`config.mk`:
```
export PLATFORM = ihp-sg13g2
export DESIGN_NAME = pmem_writeback_buffer_flat
export DESIGN_NICKNAME = d
export VERILOG_FILES = /design/src/rtl/pmem_writeback_buffer_pkg.sv /design/src/rtl/pmem_writeback_buffer_if.sv /design/src/rtl/pmem_writeback_buffer_line_match.sv /design/src/rtl/pmem_writeback_buffer.sv /design/src/flat_wrapper.sv
export SDC_FILE = /design/constraint.sdc
export NUM_CORES = 2
export LEC_CHECK = 0
export ABC_AREA = 1
export ABC_CLOCK_PERIOD_IN_PS = 3200
export BUFFER_PORTS_ARGS = -buffer_cell sg13g2_buf_2
export CAP_MARGIN = 20
export CORE_UTILIZATION = 30
export CTS_CLUSTER_DIAMETER = 40
export DETAILED_ROUTE_END_ITERATION = 8
export PLACE_DENSITY = 0.46
export SKIP_LAST_GASP = 1
export SLEW_MARGIN = 20
export SYNTH_ARGS = -nofsm -noshare
export SYNTH_HDL_FRONTEND = slang
export SYNTH_SLANG_ARGS = --single-unit
```
`constraint.sdc`:
```
create_clock -name clk -period 3.2 [get_ports clk]
set_clock_uncertainty 0.05 [all_clocks]
set_input_delay 0.64 -clock clk [delete_from_list [all_inputs] [get_ports clk]]
set_output_delay 0.64 -clock clk [all_outputs]
set_load 0.01 [all_outputs]
```
`src/rtl/pmem_writeback_buffer_pkg.sv`:
```
// Shared types and constants for the L2-to-memory write-back buffer.
package pmem_writeback_buffer_pkg;

  localparam int unsigned S_OFFSET = 5;
  localparam int unsigned S_LINE   = 256;
  localparam int unsigned TAG_W    = 32 - S_OFFSET;

  typedef logic [S_LINE-1:0] line_t;
  typedef logic [TAG_W-1:0]  tag_t;

  // Memory-port FSM encoding
  localparam logic [1:0] S_IDLE      = 2'd0;
  localparam logic [1:0] S_MEM_READ  = 2'd1;
  localparam logic [1:0] S_MEM_WRITE = 2'd2;

endpackage

```
`src/rtl/pmem_writeback_buffer_if.sv`:
```
// Line-granular request/response bus. The master issues read/write, the slave answers with resp.
interface pmem_writeback_buffer_if;
  import pmem_writeback_buffer_pkg::*;

  logic        read;
  logic        write;
  logic [31:0] address;
  line_t       wdata;
  logic        resp;
  line_t       rdata;

  modport master (
    output read, write, address, wdata,
    input  resp, rdata
  );

  modport slave (
    input  read, write, address, wdata,
    output resp, rdata
  );

endinterface

```
`src/rtl/pmem_writeback_buffer_line_match.sv`:
```
// Combinational tag CAM over the buffer entries. Reports any hit, the youngest hit and the
// youngest hit that may be overwritten (i.e. not the head entry while it is being drained).
module pmem_writeback_buffer_line_match
  import pmem_writeback_buffer_pkg::*;
#(
  parameter  int unsigned DEPTH = 4,
  localparam int unsigned IDX_W = $clog2(DEPTH)
) (
  input  tag_t             tags [DEPTH],
  input  logic [DEPTH-1:0] valid,
  input  tag_t             lookup,
  input  logic [IDX_W-1:0] head,
  input  logic             in_flight,
  output logic             hit,
  output logic [IDX_W-1:0] young_idx,
  output logic             coal_hit,
  output logic [IDX_W-1:0] coal_idx
);

  logic [IDX_W-1:0] idx;

  // Walk oldest to youngest so a later match overrides an earlier one.
  always_comb begin
    hit       = 1'b0;
    young_idx = '0;
    coal_hit  = 1'b0;
    coal_idx  = '0;
    idx       = '0;
    for (int unsigned k = 0; k < DEPTH; k++) begin
      idx = head + IDX_W'(k);
      if (valid[idx] && (tags[idx] == lookup)) begin
        hit       = 1'b1;
        young_idx = idx;
        if (!(in_flight && (idx == head))) begin
          coal_hit = 1'b1;
          coal_idx = idx;
        end
      end
    end
  end

endmodule

```
`src/rtl/pmem_writeback_buffer.sv`:
```
// Write-back buffer between the L2 memory port and physical memory. Evictions are acked in one
// cycle and drained in FIFO order; reads are served from the buffer when it holds the line,
// otherwise from memory with priority over draining.
module pmem_writeback_buffer
  import pmem_writeback_buffer_pkg::*;
#(
  parameter int unsigned DEPTH = 4
) (
  input  logic                           clk,
  input  logic                           rst_n,
  pmem_writeback_buffer_if.slave         l2,
  pmem_writeback_buffer_if.master        pmem
);

  localparam int unsigned IDX_W = $clog2(DEPTH);
  localparam int unsigned CNT_W = IDX_W + 1;

  logic [DEPTH-1:0] valid_q;
  tag_t             tag_q  [DEPTH];
  line_t            data_q [DEPTH];
  logic [IDX_W-1:0] head_q, tail_q;
  logic [CNT_W-1:0] count_q, count_d;
  logic [1:0]       state_q;

  logic             rd_miss_q;  // read miss waiting for or using the memory port
  tag_t             rd_tag_q;
  logic             l2_resp_q;
  line_t            l2_rdata_q;
  logic             pmem_read_q, pmem_write_q;
  logic [31:0]      pmem_addr_q;
  line_t            pmem_wdata_q;

  tag_t             req_tag;
  logic             unused_offset;
  logic             l2_idle, wr_req, rd_req;
  logic             start_write, in_flight, pop, rd_done;
  logic             hit, coal_hit;
  logic [IDX_W-1:0] young_idx, coal_idx;
  logic             coalesce, alloc, rd_hit, rd_miss;

  assign req_tag       = l2.address[31:S_OFFSET];
  assign unused_offset = ^l2.address[S_OFFSET-1:0];

  // A request in its ack cycle, or while a miss is outstanding, is not sampled.
  assign l2_idle = !l2_resp_q && !rd_miss_q;
  assign wr_req  = l2_idle && l2.write;
  assign rd_req  = l2_idle && l2.read && !l2.write;

  assign start_write = (state_q == S_IDLE) && !rd_miss_q && (count_q != '0);
  // The head is treated as in flight from the cycle its drain is launched, so a write in that
  // cycle cannot coalesce into data that is being copied to pmem_wdata.
  assign in_flight   = (state_q == S_MEM_WRITE) || start_write;
  assign pop         = (state_q == S_MEM_WRITE) && pmem.resp;
  assign rd_done     = (state_q == S_MEM_READ) && pmem.resp;

  pmem_writeback_buffer_line_match #(
    .DEPTH(DEPTH)
  ) u_line_match (
    .tags      (tag_q),
    .valid     (valid_q),
    .lookup    (req_tag),
    .head      (head_q),
    .in_flight (in_flight),
    .hit       (hit),
    .young_idx (young_idx),
    .coal_hit  (coal_hit),
    .coal_idx  (coal_idx)
  );

  assign coalesce = wr_req && coal_hit;
  // A pop in the same edge frees the slot the tail points at when full.
  assign alloc    = wr_req && !coal_hit && ((count_q != CNT_W'(DEPTH)) || pop);
  assign rd_hit   = rd_req && hit;
  assign rd_miss  = rd_req && !hit;

  // Occupancy after this cycle's allocate/pop.
  always_comb begin
    count_d = count_q;
    if (alloc && !pop) begin
      count_d = count_q + CNT_W'(1);
    end else if (pop && !alloc) begin
      count_d = count_q - CNT_W'(1);
    end
  end

  // Entry payload; only meaningful where valid_q is set, so it needs no reset.
  always_ff @(posedge clk) begin
    if (alloc) begin
      tag_q[tail_q]  <= req_tag;
      data_q[tail_q] <= l2.wdata;
    end
    if (coalesce) begin
      data_q[coal_idx] <= l2.wdata;
    end
  end

  // FIFO bookkeeping; allocate is applied after pop so a full-buffer replace keeps the slot valid.
  always_ff @(posedge clk or negedge rst_n) begin
    if (!rst_n) begin
      valid_q <= '0;
      head_q  <= '0;
      tail_q  <= '0;
      count_q <= '0;
    end else begin
      if (pop) begin
        valid_q[head_q] <= 1'b0;
        head_q          <= head_q + IDX_W'(1);
      end
      if (alloc) begin
        valid_q[tail_q] <= 1'b1;
        tail_q          <= tail_q + IDX_W'(1);
      end
      count_q <= count_d;
    end
  end

  // Memory-port FSM with registered request, address and data held for the whole transaction.
  always_ff @(posedge clk or negedge rst_n) begin
    if (!rst_n) begin
      state_q      <= S_IDLE;
      pmem_read_q  <= 1'b0;
      pmem_write_q <= 1'b0;
      pmem_addr_q  <= '0;
      pmem_wdata_q <= '0;
    end else begin
      unique case (state_q)
        S_IDLE: begin
          if (rd_miss_q) begin
            state_q     <= S_MEM_READ;
            pmem_read_q <= 1'b1;
            pmem_addr_q <= {rd_tag_q, {S_OFFSET{1'b0}}};
          end else if (start_write) begin
            state_q      <= S_MEM_WRITE;
            pmem_write_q <= 1'b1;
            pmem_addr_q  <= {tag_q[head_q], {S_OFFSET{1'b0}}};
            pmem_wdata_q <= data_q[head_q];
          end
        end
        S_MEM_READ: begin
          if (pmem.resp) begin
            state_q     <= S_IDLE;
            pmem_read_q <= 1'b0;
          end
        end
        S_MEM_WRITE: begin
          if (pmem.resp) begin
            state_q      <= S_IDLE;
            pmem_write_q <= 1'b0;
          end
        end
        default: state_q <= S_IDLE;
      endcase
    end
  end

  // Registered L2 response: write acks, buffer hits and completed misses.
  always_ff @(posedge clk or negedge rst_n) begin
    if (!rst_n) begin
      l2_resp_q  <= 1'b0;
      l2_rdata_q <= '0;
      rd_miss_q  <= 1'b0;
      rd_tag_q   <= '0;
    end else begin
      l2_resp_q <= alloc || coalesce || rd_hit || rd_done;
      if (rd_hit) begin
        l2_rdata_q <= data_q[young_idx];
      end else if (rd_done) begin
        l2_rdata_q <= pmem.rdata;
      end
      if (rd_miss) begin
        rd_miss_q <= 1'b1;
        rd_tag_q  <= req_tag;
      end else if (rd_done) begin
        rd_miss_q <= 1'b0;
      end
    end
  end

  assign l2.resp      = l2_resp_q;
  assign l2.rdata     = l2_rdata_q;
  assign pmem.read    = pmem_read_q;
  assign pmem.write   = pmem_write_q;
  assign pmem.address = pmem_addr_q;
  assign pmem.wdata   = pmem_wdata_q;

endmodule

```
`src/flat_wrapper.sv`:
```
// flat-port wrapper written by rule: the top's interface ports become plain ports
module pmem_writeback_buffer_flat import pmem_writeback_buffer_pkg::*;
#(
  parameter int unsigned DEPTH = 4
)
  (clk, rst_n, l2_read, l2_write, l2_address, l2_wdata, l2_resp, l2_rdata, pmem_read, pmem_write, pmem_address, pmem_wdata, pmem_resp, pmem_rdata);
  pmem_writeback_buffer_if l2_i ();
  pmem_writeback_buffer_if pmem_i ();
  input  logic clk;
  input  logic rst_n;
  input wire logic [$bits(l2_i.read)-1:0] l2_read;
  input wire logic [$bits(l2_i.write)-1:0] l2_write;
  input wire logic [$bits(l2_i.address)-1:0] l2_address;
  input wire logic [$bits(l2_i.wdata)-1:0] l2_wdata;
  output wire logic [$bits(l2_i.resp)-1:0] l2_resp;
  output wire logic [$bits(l2_i.rdata)-1:0] l2_rdata;
  output wire logic [$bits(pmem_i.read)-1:0] pmem_read;
  output wire logic [$bits(pmem_i.write)-1:0] pmem_write;
  output wire logic [$bits(pmem_i.address)-1:0] pmem_address;
  output wire logic [$bits(pmem_i.wdata)-1:0] pmem_wdata;
  input wire logic [$bits(pmem_i.resp)-1:0] pmem_resp;
  input wire logic [$bits(pmem_i.rdata)-1:0] pmem_rdata;
  assign l2_i.read = l2_read;
  assign l2_i.write = l2_write;
  assign l2_i.address = l2_address;
  assign l2_i.wdata = l2_wdata;
  assign l2_resp = l2_i.resp;
  assign l2_rdata = l2_i.rdata;
  assign pmem_read = pmem_i.read;
  assign pmem_write = pmem_i.write;
  assign pmem_address = pmem_i.address;
  assign pmem_wdata = pmem_i.wdata;
  assign pmem_i.resp = pmem_resp;
  assign pmem_i.rdata = pmem_rdata;
  pmem_writeback_buffer #(.DEPTH(DEPTH)) u_core (.clk(clk), .rst_n(rst_n), .l2(l2_i), .pmem(pmem_i));
endmodule
```
# ---- After elaboration in Yosys (flattened, before gate mapping)
# Memories as Yosys holds them, arrays and structs flattened. A register that Yosys moved wholly into a read port is not among the register bits.
# Cells that the tools add are included.
dict set report op_classes {
  reduce_logical 53
  n_addsub 6
  n_shift 0
  mux 78
  bitwise_logic 9
  n_eq_ne 17
  n_mul 0
  n_div 0
  n_lt_le_gt_ge 13
}
# operator count
set op_table {}
lappend op_table {{256-bit two-way mux} 3}
lappend op_table {{256-bit OR reduction} 1}
lappend op_table {{27-bit two-way mux} 9}
lappend op_table {{27-bit binary-select mux with 2-bit select} 4}
lappend op_table {{108-bit bitwise mux} 1}
lappend op_table {{27-bit == test} 4}
lappend op_table {{32-bit two-way mux} 2}
lappend op_table {{27-bit demux with 2-bit select} 1}
lappend op_table {{2-bit two-way mux} 16}
lappend op_table {{1-bit two-way mux} 29}
lappend op_table {{1-bit logical AND} 25}
lappend op_table {{3-bit >= comparator, second input constant} 5}
lappend op_table {{2-bit by 3-bit < comparator with 1-bit output, second input constant} 5}
lappend op_table {{2-bit inverter with 3-bit output} 5}
lappend op_table {{2-bit nonzero test} 6}
lappend op_table {{1-bit binary-select mux with 2-bit select} 4}
lappend op_table {{1-bit logical NOT} 8}
lappend op_table {{4-bit two-way mux} 2}
lappend op_table {{2-bit == test} 3}
lappend op_table {{3-bit two-way mux} 2}
lappend op_table {{2-bit by 1-bit != test with 1-bit output, second input constant} 3}
lappend op_table {{2-bit != test, second input constant} 3}
lappend op_table {{3-bit AND reduction} 2}
lappend op_table {{1-bit logical OR} 5}
lappend op_table {{other kinds (22)} 28}
dict set report word_totals {
  n_memories 1
  romBits 0
  latch_bits 0
  mem_bits_rw 1024
  reg_bits 440
  inputBits 549
}
# name words width rd rd_clocked_by_memory_dff wr line_no
set mem_list {}
lappend mem_list {u_core.data_q 4 256 2 1 1 pmem_writeback_buffer.sv:20} ;# line_t data_q [DEPTH];

# ---- Depth between registers and ports, before layout
dict set report logic_depth {
  depth_word 20
  depth_mapped 30
  ltp_nobuf 24
}

# ---- By module
# Synthesis repeated with hierarchy kept, for this count alone.
dict set report hier_totals {
  cells_unflattened 11623
  hier_area_um2 183691.9
}
# mod cells_per_inst n_inst area_each_um2 seq_area_each_um2
set by_module_without_submodules {}
lappend by_module_without_submodules {pmem_writeback_buffer 10560 1 174875.8 84015.8}
lappend by_module_without_submodules {pmem_writeback_buffer_line_match 1063 1 8816.0 0.0}

# ---- Worst setup path before layout
# Ideal clock, no wire load.
dict set report synth_path {
  path_type {in2reg}
  startpoint {in l2_address[22]}
  endpoint {mem u_core.data_q[2][100] (netlist bit)}
  path_slack_ns 0.670
  setup_time_ns 0.115
  t_arrival_ns 2.364
  path_buffers 6
  required_time_ns 3.035
  cell_stages 22
  cell_sequence {buf_1 > inv_1 > buf_1 > xnor2_1 > nand2_2 > nor2_1 > nand3_1 > nor3_1 > nor2_2 > nand2_2 > nand2_2 > inv_8 > nor2_2 > inv_8 > nand3_1 > buf_8 > nor2_2 > buf_8 > buf_16 > buf_16 > nand2_2 > nand2_2}
}
dict set report synth_between {
  elab_chain_len 15
}
# element line_no
set synth_rtl {}
lappend synth_rtl {{start: declaration} flat_wrapper.sv:13} ;# input wire logic [$bits(l2_i.address)-1:0] l2_address;
lappend synth_rtl {{parallel branches: the longest is 15 deep, another holds 27-bit == test} --}
lappend synth_rtl {{end: declaration} pmem_writeback_buffer.sv:20}
# Several ways; the timed one is not identified.

# ---- Final worst setup path
dict set report layout_path {
  startpoint {reg u_core.head_q[0]}
  endpoint {reg u_core.l2_rdata_q[198], in the netlist u_core.l2.rdata[198]}
}
dict set report layout_between {
  elab_chain_len 12
}
# element line_no
set layout_rtl {}
lappend layout_rtl {{start: declaration} pmem_writeback_buffer.sv:21} ;# logic [IDX_W-1:0] head_q, tail_q;
lappend layout_rtl {{start signal: assignment} pmem_writeback_buffer.sv:107} ;# head_q <= head_q + IDX_W'(1);
lappend layout_rtl {{2-bit by 1-bit adder with 2-bit output / 2-bit inverter with 3-bit output (equally long branches)} {pmem_writeback_buffer_line_match.sv:30, pmem_writeback_buffer_line_match.sv:31}}
lappend layout_rtl {{2-bit inverter with 3-bit output (implied by the code) / 27-bit binary-select mux with 2-bit select (equally long branches)} pmem_writeback_buffer_line_match.sv:31} ;# if (valid[idx] && (tags[idx] == lookup)) begin
lappend layout_rtl {{27-bit binary-select mux with 2-bit select / 27-bit two-way mux (equally long branches)} pmem_writeback_buffer_line_match.sv:31}
lappend layout_rtl {{27-bit two-way mux (implied by the code)} pmem_writeback_buffer_line_match.sv:31}
lappend layout_rtl {{27-bit two-way mux (implied by the code) / 27-bit == test (equally long branches)} pmem_writeback_buffer_line_match.sv:31}
lappend layout_rtl {{27-bit == test / 1-bit logical AND (equally long branches)} pmem_writeback_buffer_line_match.sv:31}
lappend layout_rtl {{1-bit logical AND (tied with other cells)} pmem_writeback_buffer_line_match.sv:31}
lappend layout_rtl {{2-bit two-way mux / 1-bit two-way mux (equally long branches) (3 in a row)} pmem_writeback_buffer_line_match.sv:31}
lappend layout_rtl {{memory read 4 x 256 bit / 1-bit logical AND (equally long branches)} --}
lappend layout_rtl {{256-bit two-way mux / 2-bit nonzero test (equally long branches)} --}
lappend layout_rtl {{end signal: assignment} pmem_writeback_buffer.sv:166} ;# l2_rdata_q <= data_q[young_idx];
lappend layout_rtl {{end signal: assignment} pmem_writeback_buffer.sv:168} ;# l2_rdata_q <= pmem.rdata;
lappend layout_rtl {{end: declaration} pmem_writeback_buffer.sv:28} ;# line_t l2_rdata_q;
# Several ways; a longest one is shown, not always the timed one. The select of a mux whose other input is x is not followed.
# A chain may end at the register's enable or synchronous reset.

==> results.json <==
{
  "initial_core_util_pct": 30.2,
  "stdcell_count": 15800,
  "maxUsedRoutingLayer": "Metal5",
  "postLayoutCellArea_mm2": 0.236,
  "hold_path_class": "flop to flop",
  "end_kind": "flop",
  "place_hpwl_mm": 458,
  "syn_inst": 11700,
  "dp.cells": 14900,
  "drcViolationCount": 0,
  "drt_iter0_drc": 4747,
  "clock-sinks": 1715,
  "wl_per_cell_um": 35.3,
  "max_freq_ghz": 0.333,
  "critPathSlowestCell": "nand3_1",
  "min_from": "u_core.rd_tag_q[17]",
  "clock_latency_ns": 0.52,
  "dpl_cell_area_mm2": 0.207,
  "status": "finished, violations left",
  "ant_nets": 0,
  "h-tree-depth": 6,
  "post-route-min-period_ns": 3.00,
  "grtUsageTotal_pct": 10.5,
  "crit_family": "simple AND/OR/NAND/NOR gates",
  "vias": 89800,
  "r2r_slack_ns": 0.20,
  "drive_gt1_share_pct": 28.2,
  "arrival_ns": 3.33,
  "metal2_length_mm": 275,
  "critical_path_class": "flop to flop",
  "mostFrequentLayoutCell": "nand2_1",
  "crit_path_start": "u_core.head_q[0]",
  "path_common_cell": "buf_8",
  "grt_pass1_vias": 93300,
  "cts.clk_slew.worst_paths_ns": 0.02,
  "maxCapViolCount": 0,
  "wl_metal3_mm": 266,
  "io-pin-count": 1096,
  "clk_path_buf_depth": 4,
  "syn-cell-area_mm2": 0.181,
  "dr_wl_metal4_mm": 14.2,
  "fp.dieH_um": 811,
  "leakagePower_nw": 24300,
  "slew_violations": 0,
  "r2r_cells": 26,
  "synth_cell_types": 33,
  "setup_viol": 0,
  "taps": 0,
  "crit_end": "u_core.l2.rdata[198]",
  "io_buffers": 1085,
  "nets": 16000,
  "core_mm2": 0.598,
  "syn_to_final_growth_pct": 30.9,
  "syn_area_per_cell_um2": 15.4,
  "dr.pass1.iters": 5,
  "maxSlewHeadroom_pct": 73.9,
  "clockRootBuffer": "buf_16",
  "fillers": 37800,
  "die_width_um": 811,
  "cp_max_fo": 8,
  "synth.area.top_cells": "dfrbpq_1, nand2_1, nand3_1",
  "drt-total-wl_mm": 557,
  "p_per_area_mw_per_mm2": 520,
  "synth_area_leader_cell": "dfrbpq_1",
  "max_stage_delay_ns": 0.24,
  "violations": "max-fanout violations",
  "synth_top_area_share_pct": 46.5,
  "synth_warnings": 1,
  "peakVddDrop_v": 0.0323,
  "cp.depth": 26,
  "dieArea_mm2": 0.657,
  "ys_ff_latch": 1715,
  "yosysSeqAreaShare_pct": 46.5,
  "cts-buffers-inserted": 516,
  "cp_num_buf_inv": 11,
  "routabilityCongestion": 0.562,
  "crit_required_ns": 3.52,
  "grt_pass1_wl_mm": 781,
  "drv_fanout": 5,
  "rsz0062_at_grt": "yes",
  "worstMarginPinSlew_ns": 0.656,
  "grt_max_degree": 17,
  "period_share_pct": 93.9,
  "rows": 204,
  "antenna_found_initial": 32,
  "r2r-end": "u_core.l2.rdata[198]",
  "vias_per_cell": 5.69,
  "final_cell_mix": "nand2_1, nand3_1, dfrbpq_1",
  "cts_tree": "built",
  "crit_path_start_kind": "flop",
  "reg2reg_from": "u_core.head_q[0]",
  "grt.overflow.total": 0,
  "hold_viol_final": 0
}
## how the worst min path moves through the flow
stage	slack (ns)	depth (start not counted)	to
floorplan	0.22	1	u_core.count_q[0]
global placement	0.23	2	u_core.rd_tag_q[17]
detailed placement	0.23	2	u_core.rd_tag_q[17]
CTS	0.04	3	u_core.data_q[2][218]
global route	0.01	3	u_core.data_q[2][11]
finish	0.24	2	u_core.rd_tag_q[17]
## stage by stage
| stage | utilization [%] | total power [mW] | TNS (ns) | worst slack (ns) | hold WS (ns) |
|---|---|---|---|---|---|
| after floorplan | - | 70.5 | 0 | 0.670 | 0.217 |
| after global placement | 34.6 | 85.9 | -63.37 | -0.207 | 0.230 |
| after detailed placement | 34.6 | 86.1 | -135.79 | -0.619 | 0.232 |
| after CTS | 39.3 | 123 | 0 | 0.00351 | 0.0369 |
| after global routing | 39.6 | 129 | -0.535 | -0.0314 | 0.0102 |
| final | 39.6 | 123 | 0 | 0.195 | 0.236 |
## final cells by class
cell class	instances	area, um^2	share of cell area [%]
Antenna cell	9	49.0	0.0207
Clock buffer	605	25900	10.9
Clock inverter	248	1730	0.734
Inverter	115	693	0.293
Multi-Input combinational cell	8580	76900	32.5
Sequential cell	1715	84000	35.5
Tie cell	1137	8250	3.49
Timing Repair Buffer	3382	38900	16.5
## cell families after synthesis
| family | synth area share [%] |
|---|---|
| buffers and inverters | 11.1 |
| AO/OA/AOI/OAI | 7.37 |
| flip-flops | 46.5 |
| other | 0.00804 |
| XOR/XNOR | 0.458 |
| AND/OR/NAND/NOR | 34.5 |
## synthesized netlist by cell type
cell type     n
nand2_1    2654
nand3_1    2004
dfrbpq_1   1715
nand2_2     802
a22oi_1     777
buf_1       586
nor2_2      519
nor2_1      413
a21oi_1     307
nor3_1      278
nor2b_1     264
and2_1      262
buf_4       221
o21ai_1     192
buf_2       171
buf_8       162
buf_16      143
inv_1       106
xnor2_1      54
a21o_1       23
nand2b_1     13
a21oi_2       4
inv_2         4
nand4_1       4
inv_8         3
xor2_1        3
and3_1        2
inv_4         2
nand3b_1      2
nor3_2        2
nor2b_2       1
tiehi         1
tielo         1
## where the power goes
| group | switching (mW) | total [mW] | internal, mW |
|---|---|---|---|
| Sequential | 5.27 | 48.2 | 42.9 |
| Combinational | 21.9 | 38.7 | 16.8 |
| Clock | 10.0 | 36.1 | 26.1 |
| Total | 37.1 | 123 | 85.8 |
## state kept, by name, indices dropped and copies added (netlist names)
name                 flops
u_core.pmem.read         1
u_core.data_q         1024
u_core.tag_q           108
u_core.pmem.write        1
u_core.pmem.address     27
u_core.head_q            2
u_core.rd_miss_q         1
u_core.count_q           3
u_core.rd_tag_q         27
u_core.valid_q           4
u_core.state_q           2
u_core.l2.resp           1
u_core.l2.rdata        256
u_core.tail_q            2
u_core.pmem.wdata      256
## per-layer routing
metal | vias to the layer above | track usage, %
Metal5 | - | 0.0296
Metal2 | 41100 | 23.4
Metal3 | 1616 | 18.5
Metal1 | 47100 | -
Metal4 | 77 | 0.332
## what timing repair did
| action | 4_1_cts | 5_1_grt |
|---|---|---|
| pin swaps | 8 | 79 |
| gates resized for setup | 56 | 220 |
| hold endpoints to repair | 0 | 0 |
| hold buffers | 0 | 0 |
| setup buffers | 14 | 41 |
| setup endpoints to repair | 646 | 1272 |
## worst reg2reg max path: stages (launching register included)
cell      delay (ns)
dfrbpq_2        0.20
buf_8           0.09
xor2_1          0.20
buf_8           0.15
buf_8           0.09
nand2_2         0.04
nand2_2         0.05
xnor2_1         0.17
buf_1           0.12
nand4_1         0.15
nor3_2          0.16
nand2_1         0.10
buf_1           0.09
nor2_1          0.06
nor2_1          0.04
nand2_1         0.05
nand2_2         0.07
nand2_2         0.08
buf_8           0.11
inv_4           0.05
buf_16          0.10
buf_16          0.10
buf_8           0.08
buf_4           0.10
nand3_1         0.05
nand3_1         0.24
nand2_1         0.07
(Power assumes the default switching activity.)
